--- config.mk ---
export PLATFORM = ihp-sg13g2
export DESIGN_NAME = max_scan_ctrl
export DESIGN_NICKNAME = d
export VERILOG_FILES = /design/src/rtl/max_scan_ctrl.sv
export SDC_FILE = /design/constraint.sdc
export NUM_CORES = 1
export LEC_CHECK = 0
export BUFFER_PORTS_ARGS = -buffer_cell sg13g2_buf_4
export CAP_MARGIN = 25
export CORE_MARGIN = 25
export CORE_UTILIZATION = 30
export DETAILED_ROUTE_END_ITERATION = 12
export PLACE_DENSITY = 0.56
export SLEW_MARGIN = 0
export SYNTH_ARGS = -nofsm -noshare
export SYNTH_HDL_FRONTEND = slang
export SYNTH_SLANG_ARGS = --single-unit
--- constraint.sdc ---
create_clock -name clk_i -period 4 [get_ports clk_i]
set_clock_uncertainty 0.1 [all_clocks]
set_input_delay 0.2 -clock clk_i [delete_from_list [all_inputs] [get_ports clk_i]]
set_output_delay 0.2 -clock clk_i [all_outputs]
set_load 0.05 [all_outputs]
--- src/rtl/max_scan_ctrl.sv ---
// Host-bus front end for a single-port word buffer with a built-in max/argmax scan sequencer.
// Host buffer writes/reads arbitrate against the scan; only STATUS reads bypass a running scan.
module max_scan_ctrl #(
  parameter int          N_WORDS  = 16,
  parameter logic [31:0] BUF_BASE = 32'h1000_0000,
  parameter logic [31:0] RES_BASE = 32'h2000_0000,
  parameter int          AW       = $clog2(N_WORDS)
) (
  input  logic          clk_i,
  input  logic          rst_i,
  input  logic          host_req_i,
  input  logic          host_we_i,
  input  logic [31:0]   host_addr_i,
  input  logic [31:0]   host_wdata_i,
  output logic          host_ack_o,
  output logic          host_resp_o,
  output logic [31:0]   host_rdata_o,
  output logic          mem_en_o,
  output logic          mem_we_o,
  output logic [AW-1:0] mem_addr_o,
  output logic [31:0]   mem_wdata_o,
  input  logic [31:0]   mem_rdata_i,
  output logic          busy_o,
  output logic          done_o
);

  localparam int            BW   = AW + 2;
  localparam logic [AW-1:0] LAST = AW'(N_WORDS - 1);

  typedef enum logic [1:0] {IDLE, HRD, SCAN, FIN} state_t;

  state_t        state_q, state_d;
  logic [AW-1:0] scan_addr_q, scan_addr_d;
  logic          cmp_vld_q;
  logic [AW-1:0] cmp_idx_q;
  logic [31:0]   run_max_q, run_max_d;
  logic [AW-1:0] run_idx_q, run_idx_d;
  logic [31:0]   max_q, max_d;
  logic [AW-1:0] idx_q, idx_d;
  logic          valid_q, valid_d;
  logic          done_q, done_d;
  logic          resp_q, resp_d;
  logic [31:0]   rdata_q, rdata_d;

  logic          in_buf, in_res, busy, start, status_rd;
  logic [AW-1:0] word;
  logic [1:0]    reg_off;
  logic [31:0]   reg_val;

  assign in_buf    = (host_addr_i[31:BW] == BUF_BASE[31:BW]);
  assign in_res    = (host_addr_i[31:4] == RES_BASE[31:4]);
  assign word      = host_addr_i[BW-1:2];
  assign reg_off   = host_addr_i[3:2];
  assign busy      = (state_q == SCAN) || (state_q == FIN);
  assign status_rd = host_req_i && !host_we_i && in_res && (reg_off == 2'd2) && !resp_q;

  // Unmapped reads fall through to zero.
  always_comb begin
    reg_val = '0;
    if (in_res) begin
      case (reg_off)
        2'd0:    reg_val = max_q;
        2'd1:    reg_val = {{(32-AW){1'b0}}, idx_q};
        2'd2:    reg_val = {30'b0, valid_q, busy};
        default: reg_val = '0;
      endcase
    end
  end

  // Index 0 seeds the running max; later words replace it only when strictly greater.
  always_comb begin
    run_max_d = run_max_q;
    run_idx_d = run_idx_q;
    if (cmp_vld_q && ((cmp_idx_q == '0) || (mem_rdata_i > run_max_q))) begin
      run_max_d = mem_rdata_i;
      run_idx_d = cmp_idx_q;
    end
  end

  always_comb begin
    state_d     = state_q;
    scan_addr_d = scan_addr_q;
    max_d       = max_q;
    idx_d       = idx_q;
    valid_d     = valid_q;
    done_d      = 1'b0;
    resp_d      = 1'b0;
    rdata_d     = '0;
    start       = 1'b0;
    host_ack_o  = 1'b0;
    mem_en_o    = 1'b0;
    mem_we_o    = 1'b0;
    mem_addr_o  = '0;
    mem_wdata_o = '0;
    if (!rst_i) begin
      case (state_q)
        IDLE: begin
          if (host_req_i && !resp_q) begin
            host_ack_o = 1'b1;
            if (in_buf) begin
              mem_en_o   = 1'b1;
              mem_addr_o = word;
              if (host_we_i) begin
                mem_we_o    = 1'b1;
                mem_wdata_o = host_wdata_i;
                start       = (word == LAST);
              end else begin
                state_d = HRD;
              end
            end else if (host_we_i) begin
              start = in_res && (reg_off == 2'd3) && host_wdata_i[0];
            end else begin
              resp_d  = 1'b1;
              rdata_d = reg_val;
            end
          end
        end
        HRD: state_d = IDLE;
        SCAN: begin
          mem_en_o   = 1'b1;
          mem_addr_o = scan_addr_q;
          if (scan_addr_q == LAST) state_d = FIN;
          else                     scan_addr_d = scan_addr_q + 1'b1;
        end
        FIN: begin
          state_d = IDLE;
          max_d   = run_max_d;
          idx_d   = run_idx_d;
          valid_d = 1'b1;
          done_d  = 1'b1;
        end
        default: state_d = IDLE;
      endcase
      if (busy && status_rd) begin
        host_ack_o = 1'b1;
        resp_d     = 1'b1;
        rdata_d    = reg_val;
      end
      if (start) begin
        state_d     = SCAN;
        scan_addr_d = '0;
        valid_d     = 1'b0;
      end
    end
  end

  always_ff @(posedge clk_i or posedge rst_i) begin
    if (rst_i) begin
      state_q     <= IDLE;
      scan_addr_q <= '0;
      cmp_vld_q   <= 1'b0;
      cmp_idx_q   <= '0;
      run_max_q   <= '0;
      run_idx_q   <= '0;
      max_q       <= '0;
      idx_q       <= '0;
      valid_q     <= 1'b0;
      done_q      <= 1'b0;
      resp_q      <= 1'b0;
      rdata_q     <= '0;
    end else begin
      state_q     <= state_d;
      scan_addr_q <= scan_addr_d;
      cmp_vld_q   <= (state_q == SCAN);
      cmp_idx_q   <= scan_addr_q;
      run_max_q   <= run_max_d;
      run_idx_q   <= run_idx_d;
      max_q       <= max_d;
      idx_q       <= idx_d;
      valid_q     <= valid_d;
      done_q      <= done_d;
      resp_q      <= resp_d;
      rdata_q     <= rdata_d;
    end
  end

  assign host_resp_o  = (state_q == HRD) || resp_q;
  assign host_rdata_o = (state_q == HRD) ? mem_rdata_i : rdata_q;
  assign busy_o       = busy;
  assign done_o       = done_q;

endmodule
==> flow_summary.ini <==
[outcome]
status = finished with violations
violations = max-fanout violations

[critical_path]
crit_chain = dlygate4sd3_1 > buf_4 > xor2_1 > nor3_2 > nand4_1 > nor3_2 > nand3_1 > a21oi_2 > buf_1 > buf_1 > mux2_1
critPathTopFamily = simple AND/OR/NAND/NOR gates
rr_endpoint = run_max_q[12]
rr_worst_depth = 9
critical_path_class = in2reg
reg2reg_from = run_max_q[27]
critPathLaunchType = input port
cpMaxStageDelayCell = dlygate4sd3_1
r2r_slack_ps = 1340
critical_path_arrival_ps = 2850
critPathMaxStageDelay_ps = 360
cp-end-kind = register
crit_buf_inv = 4
worst-endpoint-required_ps = 4150
crit_fanout = 8

[yosys]
syn_inst = 774
synth_cell_types = 31
synth_area_mm2 = 0.0127
synth_fp_nets = 874
synth_seq_cells = 118
synth_top_area_cell = dfrbpq_1
synth_area_leaders = dfrbpq_1, mux2_1, and2_1
synth_top_cell_area_share_pct = 45.6
postSynthAreaPerCell_um2 = 16.4
yosys_warnings = 1
ys_seq_area_share_pct = 45.6

[clocking]
cts_tree = built
clock-root-buffer = buf_8
clock-sinks = 118
path_clk_slew_ps = 20
insertion_delay_ps = 380
cts_made_buffers = 49
post_cts_resize_count = 0
htree_levels = 5
cts.path.max_buffers = 3

[die]
coreArea_mm2 = 0.0411
die_h_um = 256
die_area_mm2 = 0.0653
boundaryPins = 174
die_w_um = 256
start_util_pct = 30.9
taps = 0
rows = 53

[place]
place.port_buffers = 171
place_hpwl_um = 25600
place_congestion = 0.614

[sta]
drv_fanout = 1
setup_viol = 0
whs_ps = 28.9
worstMarginPinSlew_ps = 616
fin_crit_sh_pct = 67.5
slew-limit-headroom_pct = 75.4
tns_ps = 0
rsz0062_at_grt = no
min_period_ps = 2700
max_freq_mhz = 370
final_hold_viol_count = 0
report.final.slew_viol_count = 0

[hold_path]
min_path_type = in2reg
holdPathStages = 4
min_to = rdata_q[3]
min_from = host_addr_i[3]

[final_layout]
drive_gt1_share_pct = 21.1
area_delta_synth_final_pct = 36.3
layout.nets = 1155
final_common_cell = buf_4
final_cell_mix = buf_4, dfrbpq_1, and2_1
antenna_cells = 0
n_fill_cell = 2489

[pwr]
pwr_density_cell_mw_per_mm2 = 203
power_leakage_nw = 1620
max-vdd-ir-drop_mv = 5.05

[detailed_routing]
wirelength_um = 32400
drtAntennaViolNets = 0
wl_per_cell_um = 30.5
vias = 6399
drtIter0Drc = 252
first_pass_iters = 4
vias_per_cell = 6.02
drc = 0

[global_routing]
grt.overflow.total = 0
antenna_found_initial = 0
grt_pass1_wl_um = 49100
grt_use_total_pct = 6.56
grt_max_degree = 17
grt_pass1_vias = 6949

[job]
max-cap-violations = 0
==> metal layers <==
| layer | global-route usage [%] | wire length (µm) | vias up |
|---|---|---|---|
| Metal5 | 0 | 17 | - |
| Metal4 | 0 | 449 | 3 |
| Metal3 | 11.8 | 16200 | 91 |
| Metal2 | 14.6 | 15700 | 2909 |
| Metal1 | - | - | 3396 |
==> worst min-delay path, stage by stage <==
cell	delay (ps)
buf_4	80
nor3_1	50
nand2_1	70
nor2_1	50
==> sequential cells by signal, indices dropped and copies added (netlist names) <==
name,cells
done_o,1
resp_q,1
scan_addr_q,4
run_max_q,32
run_idx_q,4
cmp_vld_q,1
max_q,32
rdata_q,32
valid_q,1
cmp_idx_q,4
idx_q,4
state_q,2
==> where the power goes <==
| group | switching, W | internal [W] | total (W) |
|---|---|---|---|
| clock network | 0.000476 | 0.00119 | 0.00167 |
| logic | 0.000101 | 0.000109 | 0.000211 |
| registers | 0.0000187 | 0.00161 | 0.00163 |
==> repair_timing <==
item / 4_1_cts / 5_1_grt
hold buffers: 34 / 0
setup buffers: 0 / 0
endpoints found under the hold margin: 48 / 0
==> cells in the mapped netlist <==
cell type  instances
dfrbpq_1         118
and2_1            97
nand3_1           82
mux2_1            64
o21ai_1           58
buf_1             43
a22oi_1           42
and3_1            33
nand2_1           27
nand2b_1          25
nor2_1            25
a21oi_1           22
inv_1             22
xor2_1            17
nor2b_1           14
nor4_1            14
nor3_1            13
buf_2             12
nand4_1           10
xnor2_1            8
a221oi_1           7
a21o_1             3
buf_16             3
buf_4              3
or3_1              3
and4_1             2
nand3b_1           2
nor3_2             2
a21oi_2            1
buf_8              1
or2_1              1
==> final cells by class <==
class | instances | area (µm²) | share of cell area (%)
flip-flops and latches | 118 | 5780 | 33.5
clock inverters | 10 | 54.4 | 0.315
inverters | 22 | 120 | 0.693
clock buffers | 49 | 1500 | 8.71
multi-input cells | 572 | 6150 | 35.6
repair buffers | 292 | 3670 | 21.2
==> per-stage QoR <==
step	total power, W	area (µm²)	util, %	setup WS, ps	instances
after global placement	0.00183	15200	36.9	1370	970
after CTS	0.00352	17300	42.1	1350	1063
after detailed placement	0.00183	15200	36.9	1350	970
after floorplan	0.00174	12700	-	703	774
after global routing	0.00361	17300	42.1	1080	1063
final	0.00351	17300	42.1	1300	1063
==> worst max path at each step <==
| stage | start | cells past startpoint | slack (ps) | end |
|---|---|---|---|---|
| detailed placement | mem_rdata_i[27] | 10 | 1350 | run_max_q[5] |
| floorplan | rst_i | 7 | 700 | mem_wdata_o[22] |
| global placement | mem_rdata_i[27] | 10 | 1370 | run_max_q[6] |
| finish | mem_rdata_i[27] | 11 | 1300 | run_max_q[12] |
| global route | run_max_q[27] | 9 | 1080 | run_max_q[9] |
| CTS | mem_rdata_i[27] | 11 | 1350 | run_max_q[5] |
==> cells by family (layout without fill, tap and decap cells) <==
logic type	Yosys count	count (layout)	synth area share, %
flops	118	118	45.6
compound gates	133	133	10.5
xor+xnor	25	25	2.86
buf+inv	84	373	5.87
mux	64	64	9.16
simple gates	350	350	25.9
No activity file was read; power rests on OpenSTA's default activity.
